==> src/rtl/dvp_rgb565_receiver_if.sv <==
// Pixel stream leaving the DVP receiver: AXI4-Stream style, no backpressure.
interface dvp_rgb565_receiver_if;
    logic [15:0] m_tdata;
    logic        m_tvalid;
    logic        m_tlast;
    logic        m_tuser;

    modport master (output m_tdata, m_tvalid, m_tlast, m_tuser);
    modport slave  (input  m_tdata, m_tvalid, m_tlast, m_tuser);
endinterface

==> src/rtl/dvp_rgb565_receiver.sv <==
// DVP camera bus capture: registers din/href/vsync, builds a byte stream with
// a last-byte flag, pairs bytes into RGB565 pixels and tracks line/frame sizes.
module dvp_rgb565_receiver #(
    parameter int BYTE_SWAP         = 0,
    parameter int VSYNC_ACTIVE_HIGH = 1,
    parameter int CNT_W             = 12
) (
    input  logic                    pclk,
    input  logic                    aresetn,
    input  logic [7:0]              din,
    input  logic                    href,
    input  logic                    vsync,
    dvp_rgb565_receiver_if.master   m,
    output logic                    odd_line,
    output logic [CNT_W-1:0]        line_pixels,
    output logic [CNT_W-1:0]        frame_lines
);

    typedef enum logic {PH_FIRST, PH_SECOND} phase_t;

    // stage A / B registers
    logic [7:0]       din_a_q, din_b_q;
    logic             href_a_q, vs_a_q, bvalid_q, vs_act_b_q;
    // stage C state
    phase_t           phase_q, phase_d;
    logic [7:0]       hold_q, hold_d;
    logic             sof_q, sof_d;
    logic [CNT_W-1:0] pix_cnt_q, pix_cnt_d, line_cnt_q, line_cnt_d;
    // registered outputs
    logic [15:0]      tdata_q, tdata_d;
    logic             tvalid_q, tvalid_d, tlast_q, tlast_d, tuser_q, tuser_d;
    logic             odd_q, odd_d;
    logic [CNT_W-1:0] line_pixels_q, line_pixels_d, frame_lines_q, frame_lines_d;

    logic             vs_act, blast;
    logic [CNT_W-1:0] pix_inc;

    function automatic logic [CNT_W-1:0] sat_inc(input logic [CNT_W-1:0] v);
        return (v == '1) ? v : v + 1'b1;
    endfunction

    assign vs_act  = (VSYNC_ACTIVE_HIGH != 0) ? vs_a_q : ~vs_a_q;
    // the byte in stage B is the last of its line when the following sample has href low
    assign blast   = bvalid_q & ~href_a_q;
    assign pix_inc = sat_inc(pix_cnt_q);

    // input capture and byte-stream stages
    always_ff @(posedge pclk or negedge aresetn) begin
        if (!aresetn) begin
            din_a_q    <= '0;
            href_a_q   <= 1'b0;
            vs_a_q     <= 1'b0;
            din_b_q    <= '0;
            bvalid_q   <= 1'b0;
            vs_act_b_q <= 1'b0;
        end else begin
            din_a_q    <= din;
            href_a_q   <= href;
            vs_a_q     <= vsync;
            din_b_q    <= din_a_q;
            bvalid_q   <= href_a_q & ~vs_act;
            vs_act_b_q <= vs_act;
        end
    end

    // pairing state, counters and output registers
    always_ff @(posedge pclk or negedge aresetn) begin
        if (!aresetn) begin
            phase_q       <= PH_FIRST;
            hold_q        <= '0;
            sof_q         <= 1'b1;
            pix_cnt_q     <= '0;
            line_cnt_q    <= '0;
            tdata_q       <= '0;
            tvalid_q      <= 1'b0;
            tlast_q       <= 1'b0;
            tuser_q       <= 1'b0;
            odd_q         <= 1'b0;
            line_pixels_q <= '0;
            frame_lines_q <= '0;
        end else begin
            phase_q       <= phase_d;
            hold_q        <= hold_d;
            sof_q         <= sof_d;
            pix_cnt_q     <= pix_cnt_d;
            line_cnt_q    <= line_cnt_d;
            tdata_q       <= tdata_d;
            tvalid_q      <= tvalid_d;
            tlast_q       <= tlast_d;
            tuser_q       <= tuser_d;
            odd_q         <= odd_d;
            line_pixels_q <= line_pixels_d;
            frame_lines_q <= frame_lines_d;
        end
    end

    // byte pairing, frame sync handling and line/frame counting
    always_comb begin
        phase_d       = phase_q;
        hold_d        = hold_q;
        sof_d         = sof_q;
        pix_cnt_d     = pix_cnt_q;
        line_cnt_d    = line_cnt_q;
        tdata_d       = tdata_q;
        tvalid_d      = 1'b0;
        tlast_d       = 1'b0;
        tuser_d       = 1'b0;
        odd_d         = 1'b0;
        line_pixels_d = line_pixels_q;
        frame_lines_d = frame_lines_q;

        if (vs_act) begin
            // blanking also drops a byte already in stage B, so a cut line never emits tlast;
            // the partial line's pixel count is discarded with it
            sof_d     = 1'b1;
            phase_d   = PH_FIRST;
            hold_d    = '0;
            pix_cnt_d = '0;
            if (!vs_act_b_q) begin
                if (line_cnt_q != '0) begin
                    frame_lines_d = line_cnt_q;
                end
                line_cnt_d = '0;
            end
        end else if (bvalid_q) begin
            if (phase_q == PH_FIRST && !blast) begin
                hold_d  = din_b_q;
                phase_d = PH_SECOND;
            end else begin
                tvalid_d  = 1'b1;
                tlast_d   = blast;
                tuser_d   = sof_q;
                sof_d     = 1'b0;
                odd_d     = (phase_q == PH_FIRST);
                phase_d   = PH_FIRST;
                pix_cnt_d = pix_inc;
                if (phase_q == PH_SECOND) begin
                    tdata_d = (BYTE_SWAP != 0) ? {din_b_q, hold_q} : {hold_q, din_b_q};
                end else begin
                    tdata_d = (BYTE_SWAP != 0) ? {8'h00, din_b_q} : {din_b_q, 8'h00};
                end
                if (blast) begin
                    line_pixels_d = pix_inc;
                    pix_cnt_d     = '0;
                    line_cnt_d    = sat_inc(line_cnt_q);
                end
            end
        end
    end

    assign m.m_tdata   = tdata_q;
    assign m.m_tvalid  = tvalid_q;
    assign m.m_tlast   = tlast_q;
    assign m.m_tuser   = tuser_q;
    assign odd_line    = odd_q;
    assign line_pixels = line_pixels_q;
    assign frame_lines = frame_lines_q;

endmodule

==> src/flat_wrapper.sv <==
// flat-port wrapper written by rule: the top's interface ports become plain ports
module dvp_rgb565_receiver_flat 
#(
    parameter int BYTE_SWAP         = 0,
    parameter int VSYNC_ACTIVE_HIGH = 1,
    parameter int CNT_W             = 12
)
  (pclk, aresetn, din, href, vsync, odd_line, line_pixels, frame_lines, m_m_tdata, m_m_tvalid, m_m_tlast, m_m_tuser);
  dvp_rgb565_receiver_if m_i ();
  input  logic pclk;
  input  logic aresetn;
  input  logic [7:0] din;
  input  logic href;
  input  logic vsync;
  output logic odd_line;
  output logic [CNT_W-1:0] line_pixels;
  output logic [CNT_W-1:0] frame_lines;
  output wire logic [$bits(m_i.m_tdata)-1:0] m_m_tdata;
  output wire logic [$bits(m_i.m_tvalid)-1:0] m_m_tvalid;
  output wire logic [$bits(m_i.m_tlast)-1:0] m_m_tlast;
  output wire logic [$bits(m_i.m_tuser)-1:0] m_m_tuser;
  assign m_m_tdata = m_i.m_tdata;
  assign m_m_tvalid = m_i.m_tvalid;
  assign m_m_tlast = m_i.m_tlast;
  assign m_m_tuser = m_i.m_tuser;
  dvp_rgb565_receiver #(.BYTE_SWAP(BYTE_SWAP), .VSYNC_ACTIVE_HIGH(VSYNC_ACTIVE_HIGH), .CNT_W(CNT_W)) u_core (.pclk(pclk), .aresetn(aresetn), .din(din), .href(href), .vsync(vsync), .m(m_i), .odd_line(odd_line), .line_pixels(line_pixels), .frame_lines(frame_lines));
endmodule
==> config.mk <==
export PLATFORM = asap7
export DESIGN_NAME = dvp_rgb565_receiver_flat
export DESIGN_NICKNAME = d
export VERILOG_FILES = /design/src/rtl/dvp_rgb565_receiver_if.sv /design/src/rtl/dvp_rgb565_receiver.sv /design/src/flat_wrapper.sv
export SDC_FILE = /design/constraint.sdc
export NUM_CORES = 1
export LEC_CHECK = 0
export ABC_AREA = 1
export BUFFER_PORTS_ARGS = -buffer_cell BUFx4_ASAP7_75t_R
export CORE_MARGIN = 2
export CORE_UTILIZATION = 45
export CORNER = TC
export DETAILED_ROUTE_END_ITERATION = 8
export PLACE_DENSITY_LB_ADDON = 0.25
export SLEW_MARGIN = 20
export SYNTH_ARGS = -nofsm -noshare
export SYNTH_HDL_FRONTEND = slang
export SYNTH_SLANG_ARGS = --single-unit
export TNS_END_PERCENT = 1
==> constraint.sdc <==
# times in ps, capacitances in fF
create_clock -name pclk -period 260 [get_ports pclk]
set_clock_uncertainty 15 [all_clocks]
set_input_delay 26 -clock pclk [delete_from_list [all_inputs] [get_ports pclk]]
set_output_delay 26 -clock pclk [all_outputs]
set_load 1 [all_outputs]
* Word-level counts from Yosys, hierarchy flattened *
Cells that the tools add are included.

cells by class
  multiplexer cells = 33
  reductions and logical operators = 12
  bitwise gates (word level) = 7
  equality and inequality tests = 5
  add/sub/neg operators = 2

operator list
  operator                                                                  number
  12-bit two-way mux                                                        11
  12-bit by 1-bit adder with 12-bit output (second input constant)          2
  12-bit == test (second input constant)                                    2
  8-bit two-way mux                                                         3
  1-bit two-way mux                                                         18
  16-bit two-way mux                                                        1
  12-bit nonzero test                                                       1
  3-bit AND reduction                                                       2
  2-bit nonzero test                                                        3
  1-bit NOT                                                                 5
  5-bit AND reduction                                                       1
  2-bit by 1-bit inequality test with 1-bit output (second input constant)  2
  2-bit AND reduction                                                       2
  4-bit AND reduction                                                       1
  1-bit AND                                                                 2
  2-bit inequality test (second input constant)                             1
  1-bit logical AND                                                         1
  1-bit zero test                                                           1

storage, ports and cells
  bits of input ports = 12
  flip-flop bits (word level) = 98
  word-level logic and storage cells = 77

* Longest topological paths before layout *
Gate-level depths: netlist of the first run.

  depth after elaboration = 7
  gate-level depth with buffers = 9
  depth with buffers taken out = 8

* Worst setup path after synthesis of the first run *
Ideal clock, no wire load.

  path kind = register to register
  start = register u_core.line_cnt_q[1]
  end = register u_core.line_cnt_q[2]
  required time = 221.0 ps
  buffers on the path = 0
  stages on the path, launching flop included = 9
  period minus slack after synthesis = 289.0 ps
  slack = -29.0 ps
  arrival = 250.0 ps
  library setup time = 24.0 ps
  path through = DFFASRHQNx1 -> NOR2x2 -> NAND2x2 -> NOR2x2 -> NAND2x1 -> OAI21x1 -> NAND2x2 -> NAND2x1 -> NAND2x1

on the way
  cells in the longest elaborated chain, start to end = 6
  elaborated cells between the ends (all ways) = 9
  those cells by class = add/sub: 1; eq/ne: 2; mux: 5; reduce/logical: 1

ends and longest elaborated chain
  item                                      RTL line                    RTL
  start: declaration                        dvp_rgb565_receiver.sv:28   logic [CNT_W-1:0] pix_cnt_q, pix_cnt_d, line_cnt_q, line_cnt_d;
  start signal: assignment                  dvp_rgb565_receiver.sv:86   line_cnt_q <= line_cnt_d;
  12-bit by 1-bit adder with 12-bit output  dvp_rgb565_receiver.sv:39   return (v == '1) ? v : v + 1'b1;
  12-bit two-way mux                        dvp_rgb565_receiver.sv:39
  12-bit two-way mux                        dvp_rgb565_receiver.sv:142  if (blast) begin
  12-bit two-way mux                        dvp_rgb565_receiver.sv:126  if (phase_q == PH_FIRST && !blast) begin
  12-bit two-way mux                        dvp_rgb565_receiver.sv:125  end else if (bvalid_q) begin
  12-bit two-way mux                        dvp_rgb565_receiver.sv:112  if (vs_act) begin

Parallel ways exist; a longest one is shown, timed or not. The select of a mux whose other input is x is not followed.
A chain may end at the register's enable or synchronous reset.

* Worst setup path after layout of the first run *
  start = register u_core.vs_a_q
  end = register u_core.line_cnt_q[7]

on the way
  cells in the longest elaborated chain, start to end = 2
  elaborated cells between the ends (all ways) = 7
  those cells by class = eq/ne: 3; mux: 1; reduce/logical: 3

ends and longest elaborated chain
  item                                                     RTL line                   RTL
  start: declaration                                       dvp_rgb565_receiver.sv:23  logic href_a_q, vs_a_q, bvalid_q, vs_act_b_q;
  start signal: assignment                                 dvp_rgb565_receiver.sv:59  vs_a_q <= vsync;
  2-bit inequality test (no line) (tied with other cells)  -
  5-bit AND reduction (no line)                            -

Parallel ways exist; a longest one is shown, timed or not.

==> parameters.txt, run 1 <==
Parameter                              Value

Status
  Run status ... finished with violations
  Violated checks ... negative setup slack

Floorplanning
  Floorplan row count ... 45
  Die outline height ... 16.4 µm
  Total Die Area ... 270 µm²
  Top-level port count ... 56
  Initial core utilization ... 0.462
  Die W ... 16.4 µm
  Area of the core ... 150 µm²

Worst setup path
  Worst path most repeated cell ... NAND2x1
  CP endpoint kind ... flop
  Crit Path Category ... flop to flop
  CP Launch Type ... flop
  Critical path peak fanout ... 9
  RR Startpoint ... u_core.vs_a_q
  Max incr delay on CP ... 65 ps
  Depth of the most critical reg-to-reg path ... 7
  Critical Path, Cell by Cell ... BUFx3 > INVx3 > AND2x2 > INVx1 > NAND2x2 > NAND2x1 > NAND2x1
  Slowest CP cell ... DFFASRHQNx1
  Crit Reg-Reg Endpoint ... u_core.line_cnt_q[7]
  Critical path startpoint ... u_core.vs_a_q
  CP required ... 294 ps
  Crit path capture ... u_core.line_cnt_q[7]
  FF-to-FF setup slack ... -1 ps
  Arrival time at the worst endpoint ... 296 ps

Route
  Vias/cell ... 5.87
  Wire per inst ... 1.67 µm
  Initial DRC Count ... 110
  Detailed-route DRC error count ... 0
  1st-pass router iterations ... 3
  Overall routed net length ... 1330 µm
  Routed Antenna Nets ... 0
  DR vias ... 4669

Pwr
  Static leakage ... 0.0672 µW
  Power density over the cells ... 11800 nW/µm²
  Max IR drop VDD ... 4120 µV

Clock network
  Clock transition at the registers of the reported paths ... 30 ps
  Insertion delay of the later-clocked pin in the worst-skew pair ... 68 ps
  CTS tree ... done
  Largest buffer count on any clock path ... 2
  Total number of H-tree levels ... 3
  Clock sink count ... 98
  Number of buffers created by CTS ... 9
  Clk Tree Root Cell ... BUFx4

Synth
  Commonest cells in the netlist ... DFFASRHQNx1 (98), INVx1 (76), NAND2x1 (58)
  Yosys cell types ... 31
  Post-synth top area share ... 0.535
  Post-synthesis instance area ... 69.4 µm²
  Total number of yosys warnings ... 1
  Most instantiated library cell after synthesis ... DFFASRHQNx1
  Most used flip-flop cell after synthesis ... DFFASRHQNx1
  Sequential element share of the synthesized area ... 0.535
  Leading area contributor after synthesis ... DFFASRHQNx1
  Mapped Avg Cell Area ... 0.152 µm²
  Number of storage elements in the synthesis netlist ... 98
  FFs w/ async S/R, synth ... 1.00
  Ranking of synthesized cells by area ... DFFASRHQNx1 (54%), NAND2x1 (7.3%), NOR2x1 (6.3%)
  Post-Synthesis Cells ... 456

Layout
  Sequential standard cell area ... 37.1 µm²
  Ant. Diodes ... 0
  Number of inserted filler cells in the final layout ... 799
  NumNets Final ... 713
  Share of cells above drive strength 1 ... 0.333
  Footprint of the multi-input gates ... 27.4 µm²
  Growth of design area from synthesis to finish ... 31.3%

Global route
  Global-route wire length before repair ... 2190 µm
  Global route overflow ... 0
  Number of global-route vias before repair ... 4450
  Largest net degree at the start of global routing ... 43
  Combined global-route utilization of all metal layers ... 0.0631

STA
  RSZ-0062 raised after global routing ... true
  Share of the clock period used by the worst path after layout ... 1.01
  Fin Setup TNS ... -1.79 ps
  Number of setup violations in the final report ... 2
  Worst hold slack ... 11.9 ps
  Crit path time final ... 261 ps
  Fin. max-slew vios ... 0
  Worst Tran Pin Value ... 176 ps
  Number of failing hold endpoints at the final stage ... 0
  Slew Limit Headroom ... 0.451
  PnR worst setup slack ... -1.37 ps
  Peak clock frequency supported by timing ... 3.83 GHz

Place
  HPWL after DPL ... 970 µm
  Global placer's final weighted congestion ... 0.549
  Port Buf Inserts ... 55

Worst hold path
  Path type of the worst min-delay path ... input port to asynchronous set/reset pin

Flow run
  Number of maximum-capacitance violations ... 0
## power breakdown
group          internal (µW)  switching [µW]  leakage, µW  total (µW)
clock network           89.3             162      0.00204         251
registers                426            40.8       0.0160         467
logic                    198             163       0.0491         361
total                    713             366       0.0672        1080
## cells by family after synthesis
| kind of cell | count (synthesis) | synth area share |
|---|---|---|
| other | 1 | 0.000630 |
| buffers and inverters | 96 | 0.0712 |
| flip-flops | 98 | 0.535 |
| XOR/XNOR | 10 | 0.0231 |
| AO/OA/AOI/OAI | 92 | 0.152 |
| AND/OR/NAND/NOR | 159 | 0.218 |
## repair_timing
item	in CTS	in global routing
setup buffers	0	1
hold buffers	44	0
hold endpoints to repair	45	0
pin swaps	1	16
gates resized for setup	2	5
endpoints found under the setup margin	9	48
## cell usage in the layout (no fill, tap or decap), drive strengths merged, types with 3 or more instances in the layout
cell | netlist | layout
BUF | 17 | 164
DFFASRHQN | 98 | 98
TIEHI | 1 | 98
INV | 79 | 84
NAND2 | 62 | 62
NOR2 | 55 | 55
AOI21 | 28 | 28
AND2 | 21 | 21
OAI21 | 20 | 20
OAI22 | 15 | 15
AO21 | 15 | 15
OA21 | 14 | 14
XOR2 | 9 | 9
OR5 | 8 | 8
NAND3 | 3 | 3
## cell type report
class / instances / area share
timing repair buffer: 154 / 0.156
tie: 98 / 0.0470
sequential: 98 / 0.408
multi-input combinational: 261 / 0.301
tap: 90 / 0.0288
inverter: 79 / 0.0390
clock buffer: 10 / 0.0120
clock inverter: 6 / 0.00880
## metrics by stage
step | util | setup slack, ps | std cells | total power, µW | instance area [µm²]
finish | 0.606 | -1.37 | 796 | 1080 | 91.1
global route | 0.606 | -7.67 | 796 | 1120 | 91.1
CTS | 0.605 | 0.345 | 795 | 1090 | 90.8
detailed placement | 0.570 | -0.852 | 735 | 831 | 85.7
global placement | 0.570 | 2.77 | 735 | 827 | 85.7
floorplan | - | -28.6 | 553 | 681 | 73.7
## sequential cells by signal, indices dropped and copies added, names as in the netlist, 8 cells and up
name                flops
u_core.line_pixels     12
u_core.pix_cnt_q       12
u_core.frame_lines     12
u_core.din_b_q          8
u_core.line_cnt_q      12
u_core.din_a_q          8
u_core.m.m_tdata       16
u_core.hold_q           8
## per-layer routing
metal | GRT usage | up-vias | routed length (µm)
M1 | - | 1811 | -
M2 | 0.133 | 2587 | 467
M3 | 0.135 | 219 | 708
M4 | 0.0149 | 52 | 100
M5 | 0.0233 | 0 | 57
M6 | 0 | 0 | 0
M7 | 0 | - | 0
## how the worst min path moves through the flow
stage                       start                     to  slack [ps]  cells after the start
after floorplan           aresetn           u_core.sof_q         -16                      0
after global placement     din[0]      u_core.din_a_q[0]          24                      1
after detailed placement   din[5]      u_core.din_a_q[5]          24                      1
after CTS                  din[5]      u_core.din_a_q[5]          13                      5
after global routing       din[0]      u_core.din_a_q[0]          11                      5
final                     aresetn  u_core.frame_lines[2]          12                      5
## worst max-delay path: cells and delay by family, from the launching register on
kind                   cells  cell delay (ps)
AND/OR/NAND/NOR            4               95
flip-flops                 1               65
buffers and inverters      3               64
Power figures use the tool's default switching activity.
==> run 2: changes to the inputs <==
--- a/config.mk
+++ b/config.mk
@@ -12,6 +12,7 @@
 export CORNER = TC
 export DETAILED_ROUTE_END_ITERATION = 8
 export PLACE_DENSITY_LB_ADDON = 0.25
+export SKIP_CTS_REPAIR_TIMING = 1
 export SLEW_MARGIN = 20
 export SYNTH_ARGS = -nofsm -noshare
 export SYNTH_HDL_FRONTEND = slang
==> run 2 against run 1 <==
Against the previous run: the flow still finishes with violations (negative setup slack); final cell count down 0.13%; flip-flop and latch count stayed put; final area hardly changed; utilization about the same; wire length fell by 0.83%; sequential share of layout area about the same; maximum frequency up 0.46%; die area did not move; setup slack better by 1.2 ps; critical endpoint unchanged; highest routed layer unchanged.
==> parameters.txt, run 2 (same netlist as run 1, synthesis figures left out) <==
Parameter                              Value

STA
  Number of failing hold endpoints at the final stage ... 0
  Slew Limit Headroom ... 0.469
  Fin Setup TNS ... -0.173 ps
  Crit path time final ... 260 ps
  RSZ-0062 raised after global routing ... true
  Worst Tran Pin Value ... 170 ps
  Share of the clock period used by the worst path after layout ... 1.00
  Fin. max-slew vios ... 0
  Peak clock frequency supported by timing ... 3.84 GHz
  Number of setup violations in the final report ... 1
  PnR worst setup slack ... -0.173 ps

Place
  Global placer's final weighted congestion ... 0.549
  Port Buf Inserts ... 55
  Post-placement cell area ... 85.7 µm²
  HPWL after DPL ... 970 µm
  Worst setup slack before clock tree synthesis ... -0.852 ps
  Total instance count after detailed placement ... 735

Pwr
  Static leakage ... 0.0671 µW
  Internal power consumption ... 713 µW
  Switching Fraction ... 0.339
  Power density over the cells ... 11800 nW/µm²
  Max IR drop VDD ... 4210 µV
  Portion of total power attributed to the clock network ... 0.233
  Sequential share of power ... 0.433
  Post-route total power ... 1080 µW
  Net switching power figure ... 365 µW
  Part of the total power dissipated in combinational logic ... 0.334

Floorplanning
  Initial core utilization ... 0.462
  Floorplan row count ... 45
  Die outline height ... 16.4 µm
  Die W ... 16.4 µm
  Top-level port count ... 56
  Area of the core ... 150 µm²
  Total Die Area ... 270 µm²

Worst hold path
  Path type of the worst min-delay path ... input port to asynchronous set/reset pin

Clock network
  Largest buffer count on any clock path ... 2
  Total number of H-tree levels ... 3
  Insertion delay of the later-clocked pin in the worst-skew pair ... 68 ps
  Clock sink count ... 98
  CTS tree ... done
  Clk Tree Root Cell ... BUFx4
  Clock transition at the registers of the reported paths ... 30 ps
  Number of buffers created by CTS ... 9

Layout
  Ant. Diodes ... 0
  Layout Cell Area excl Fill ... 91.0 µm²
  Share of cells above drive strength 1 ... 0.332
  Growth of design area from synthesis to finish ... 31.1%
  Most frequent cells in the layout ... DFFASRHQNx1 (98), TIEHIx1 (98), INVx1 (73)
  Number of inserted filler cells in the final layout ... 792
  Max FFs per register ... 16
  NumNets Final ... 712
  Post-route insts no fill ... 795

Status
  Run status ... finished with violations
  Violated checks ... negative setup slack

Worst setup path
  Crit Path Category ... flop to flop
  Critical path startpoint ... u_core.vs_a_q
  Critical path peak fanout ... 9
  Arrival time at the worst endpoint ... 295 ps
  Number of buffer and inverter instances along the worst setup path ... 3
  Slowest CP cell ... DFFASRHQNx1
  Top Family by Delay on Critical Path ... simple AND/OR/NAND/NOR gates
  CP required ... 295 ps
  Worst path most repeated cell ... NAND2x1
  Max incr delay on CP ... 65 ps
  CP Launch Type ... flop
  RR Startpoint ... u_core.vs_a_q
  CP endpoint kind ... flop
  Critical Path, Cell by Cell ... BUFx3 > INVx3 > AND2x2 > INVx1 > NAND2x2 > NAND2x1 > NAND2x1

Route
  Wire per inst ... 1.66 µm
  1st-pass router iterations ... 3
  Routed Antenna Nets ... 0
  Overall routed net length ... 1320 µm
  Initial DRC Count ... 130
  DR vias ... 4631
  Detailed-route DRC error count ... 0
  Vias/cell ... 5.83

Flow run
  Number of maximum-capacitance violations ... 0

Global route
  M4 global-route usage ... 0.0150
  M2 layer usage reported by global route ... 0.129
  Gr busiest metal ... M2
  GR Util M3 ... 0.128
  Largest net degree at the start of global routing ... 43
  Global route overflow ... 0
  Combined global-route utilization of all metal layers ... 0.0603
  Global-route wire length before repair ... 2100 µm
  Number of global-route vias before repair ... 4191
-- run 2: power groups by stage --
| stage | Combinational [µW] | Clock (µW) | Sequential, µW |
|---|---|---|---|
| 2_1_floorplan | 209 | 0 | 472 |
| 3_3_place_gp | 350 | 0 | 477 |
| 3_5_place_dp | 353 | 0 | 478 |
| 4_1_cts | 354 | 254 | 467 |
| 5_1_grt | 383 | 267 | 470 |
| 6_report | 360 | 251 | 467 |
-- run 2: metrics by stage --
stage	hold slack [ps]	util
detailed placement	23.6	0.570
CTS	-54.9	0.583
global route	10.9	0.606
floorplan	-15.7	-
finish	11.0	0.606
global placement	23.5	0.570
-- run 2: worst reg2reg max path, stage delays in order (launching register included) --
cell and delay, ps:
DFFASRHQNx1 65, BUFx3 30, INVx3 13, AND2x2 27, INVx1 22, NAND2x2 39
NAND2x1 19, NAND2x1 13
-- run 2: cell type report --
class                      count  area, µm²  area share
sequential                    98       37.1       0.408
clock inverter                 6      0.802     0.00881
clock buffer                  10       1.09      0.0120
tap                           90       2.62      0.0288
tie                           98       4.29      0.0471
timing repair buffer         153       14.1       0.155
multi-input combinational    261       27.4       0.301
inverter                      79       3.57      0.0392
-- run 2: layer usage --
metal	vias up	routed length (µm)	part of all wire
M7	-	0	0
M6	0	0	0
M5	0	59	0.045
M4	57	91	0.069
M3	215	699	0.53
M2	2550	472	0.36
M1	1809	-	-
-- run 2: final timing paths --
path / to / slack [ps] / cells past startpoint
max reg2reg: u_core.line_cnt_q[7] / -0.2 / 7
max: u_core.line_cnt_q[7] / -0.2 / 7
min in group pclk: u_core.din_a_q[3] / 15 / 5
max in group asynchronous: u_core.sof_q / 108 / 5
min: u_core.frame_lines[10] / 11 / 5
min reg2reg: u_core.din_b_q[1] / 27 / 1
==> run 3: changes to the inputs <==
--- a/config.mk
+++ b/config.mk
@@ -7,13 +7,11 @@
 export LEC_CHECK = 0
 export ABC_AREA = 1
 export BUFFER_PORTS_ARGS = -buffer_cell BUFx4_ASAP7_75t_R
-export CORE_MARGIN = 2
 export CORE_UTILIZATION = 45
 export CORNER = TC
 export DETAILED_ROUTE_END_ITERATION = 8
 export PLACE_DENSITY_LB_ADDON = 0.25
 export SKIP_CTS_REPAIR_TIMING = 1
-export SLEW_MARGIN = 20
 export SYNTH_ARGS = -nofsm -noshare
 export SYNTH_HDL_FRONTEND = slang
 export SYNTH_SLANG_ARGS = --single-unit
==> run 3 against run 2 <==
Against the previous run: the run still ends with negative setup slack unresolved; first-iteration DRC count shrank 37%; final cell count grew 0.88%; utilization grew 0.56 points; setup slack lost 3.6 ps; sequential share of layout area shrank 0.38 points; highest routed layer unchanged; sequential power is essentially flat; final area grew 0.93%; clock-buffer cell count shrank 1; critical path type unchanged; critical path depth grew 1; non-clock buffer count grew 7; flip-flop and latch count is the same.
==> parameters.txt, run 3 (same netlist as run 1, synthesis figures left out) <==
Parameter                              Value

Worst setup path
  Crit Path Category ... flop to flop
  Arrival time at the worst endpoint ... 298 ps
  FF-to-FF setup slack ... -4 ps
  Depth of the most critical reg-to-reg path ... 8
  Crit Reg-Reg Endpoint ... u_core.line_cnt_q[3]
  CP endpoint kind ... flop
  RR Startpoint ... u_core.line_cnt_q[1]
  Critical path peak fanout ... 9
  CP Launch Type ... flop
  CP required ... 294 ps

Clock network
  Insertion delay of the later-clocked pin in the worst-skew pair ... 68 ps
  Largest buffer count on any clock path ... 2
  Total number of H-tree levels ... 3
  CTS tree ... done
  Clock sink count ... 98
  Clk Tree Root Cell ... BUFx4
  Number of buffers created by CTS ... 9
  Clock transition at the registers of the reported paths ... 32 ps

Global route
  Number of global-route vias before repair ... 4364
  Combined global-route utilization of all metal layers ... 0.0741
  Global-route wire length before repair ... 2010 µm
  Largest net degree at the start of global routing ... 46
  Global route overflow ... 0

Pwr
  Power density over the cells ... 11700 nW/µm²
  Portion of total power attributed to the clock network ... 0.233
  Max IR drop VDD ... 4350 µV
  Part of the total power dissipated in combinational logic ... 0.334
  Switching Fraction ... 0.345
  Static leakage ... 0.0677 µW
  Internal power consumption ... 705 µW
  Net switching power figure ... 371 µW
  Sequential share of power ... 0.433

Worst hold path
  Path type of the worst min-delay path ... input port to asynchronous set/reset pin

Layout
  Ant. Diodes ... 0
  NumNets Final ... 719
  Growth of design area from synthesis to finish ... 32.4%
  Util after Layout ... 0.612
  Layout Cell Area excl Fill ... 91.9 µm²
  Most frequent cells in the layout ... DFFASRHQNx1 (98), TIEHIx1 (98), INVx1 (73)
  Max FFs per register ... 16
  Share of cells above drive strength 1 ... 0.337

Place
  Port Buf Inserts ... 55
  Worst setup slack before clock tree synthesis ... -2.53 ps
  Post-placement cell area ... 86.1 µm²
  HPWL after DPL ... 904 µm
  Global placer's final weighted congestion ... 0.529

STA
  Number of failing hold endpoints at the final stage ... 0
  Share of the clock period used by the worst path after layout ... 1.01
  Worst hold slack ... 6.65 ps
  Fin. max-slew vios ... 0
  Number of setup violations in the final report ... 8
  Crit path time final ... 264 ps
  RSZ-0062 raised after global routing ... true
  Fin Setup TNS ... -19.2 ps
  Peak clock frequency supported by timing ... 3.79 GHz
  PnR worst setup slack ... -3.77 ps
  Worst Tran Pin Value ... 196 ps
  Slew Limit Headroom ... 0.386

Status
  Run status ... finished with violations
  Violated checks ... negative setup slack

Floorplanning
  Initial core utilization ... 0.462
  Die outline height ... 14.4 µm
  Area of the core ... 150 µm²
  Top-level port count ... 56
  Die W ... 14.4 µm
  Total Die Area ... 208 µm²
  Floorplan row count ... 45

Route
  Routed Antenna Nets ... 0
  DR vias ... 4605
  Wire per inst ... 1.57 µm
  1st-pass router iterations ... 3
  Detailed-route DRC error count ... 0
  Initial DRC Count ... 82
  Overall routed net length ... 1260 µm
  Vias/cell ... 5.74

Flow run
  Number of maximum-capacitance violations ... 0
run 3: power groups by stage:
stage	clock (µW)	sequential, µW	combinational [µW]
2_1_floorplan	0	472	209
3_3_place_gp	0	477	347
3_5_place_dp	0	477	348
4_1_cts	256	466	350
5_1_grt	268	470	380
6_report	251	465	359
run 3: layer usage:
layer,GRT usage,routed length [µm],vias up
M7,0,0,-
M6,0,0,0
M5,0.0296,51,0
M4,0.0165,89,48
M3,0.158,668,208
M2,0.157,450,2526
M1,-,-,1823
run 3: per-stage QoR:
step                std cells  total power (µW)
CTS                       756              1070
floorplan                 553               681
global placement          740               823
global route              802              1120
detailed placement        740               826
finish                    802              1080
run 3: worst max path at each step:
| stage | startpoint | endpoint | slack [ps] |
|---|---|---|---|
| floorplan | u_core.line_cnt_q[1] | u_core.line_cnt_q[2] | -29 |
| global placement | u_core.line_cnt_q[1] | u_core.line_cnt_q[8] | 3 |
| detailed placement | u_core.pix_cnt_q[1] | u_core.pix_cnt_q[3] | -3 |
| CTS | u_core.line_cnt_q[1] | u_core.line_cnt_q[6] | -6 |
| global route | u_core.line_cnt_q[1] | u_core.line_cnt_q[6] | -13 |
| finish | u_core.line_cnt_q[1] | u_core.line_cnt_q[3] | -4 |
run 3: cell type report:
class                           count  area (µm²)
Inverter                           79        3.56
Tap cell                           90        2.62
Tie cell                           98        4.29
Timing Repair Buffer              160        14.6
Sequential cell                    98        37.1
Clock buffer                        9       0.919
Multi-Input combinational cell    261        27.4
Clock inverter                      7        1.37
Fill cell                         789        58.4
run 3: critical path, stage by stage, from the launching register on:
cell,delay [ps]
DFFASRHQNx1,75
NOR2x2,20
NAND2x2,17
NOR2x2,14
NAND2x1,16
OAI21x1,20
NAND2x2,35
NAND2x1,16
NAND2x1,13
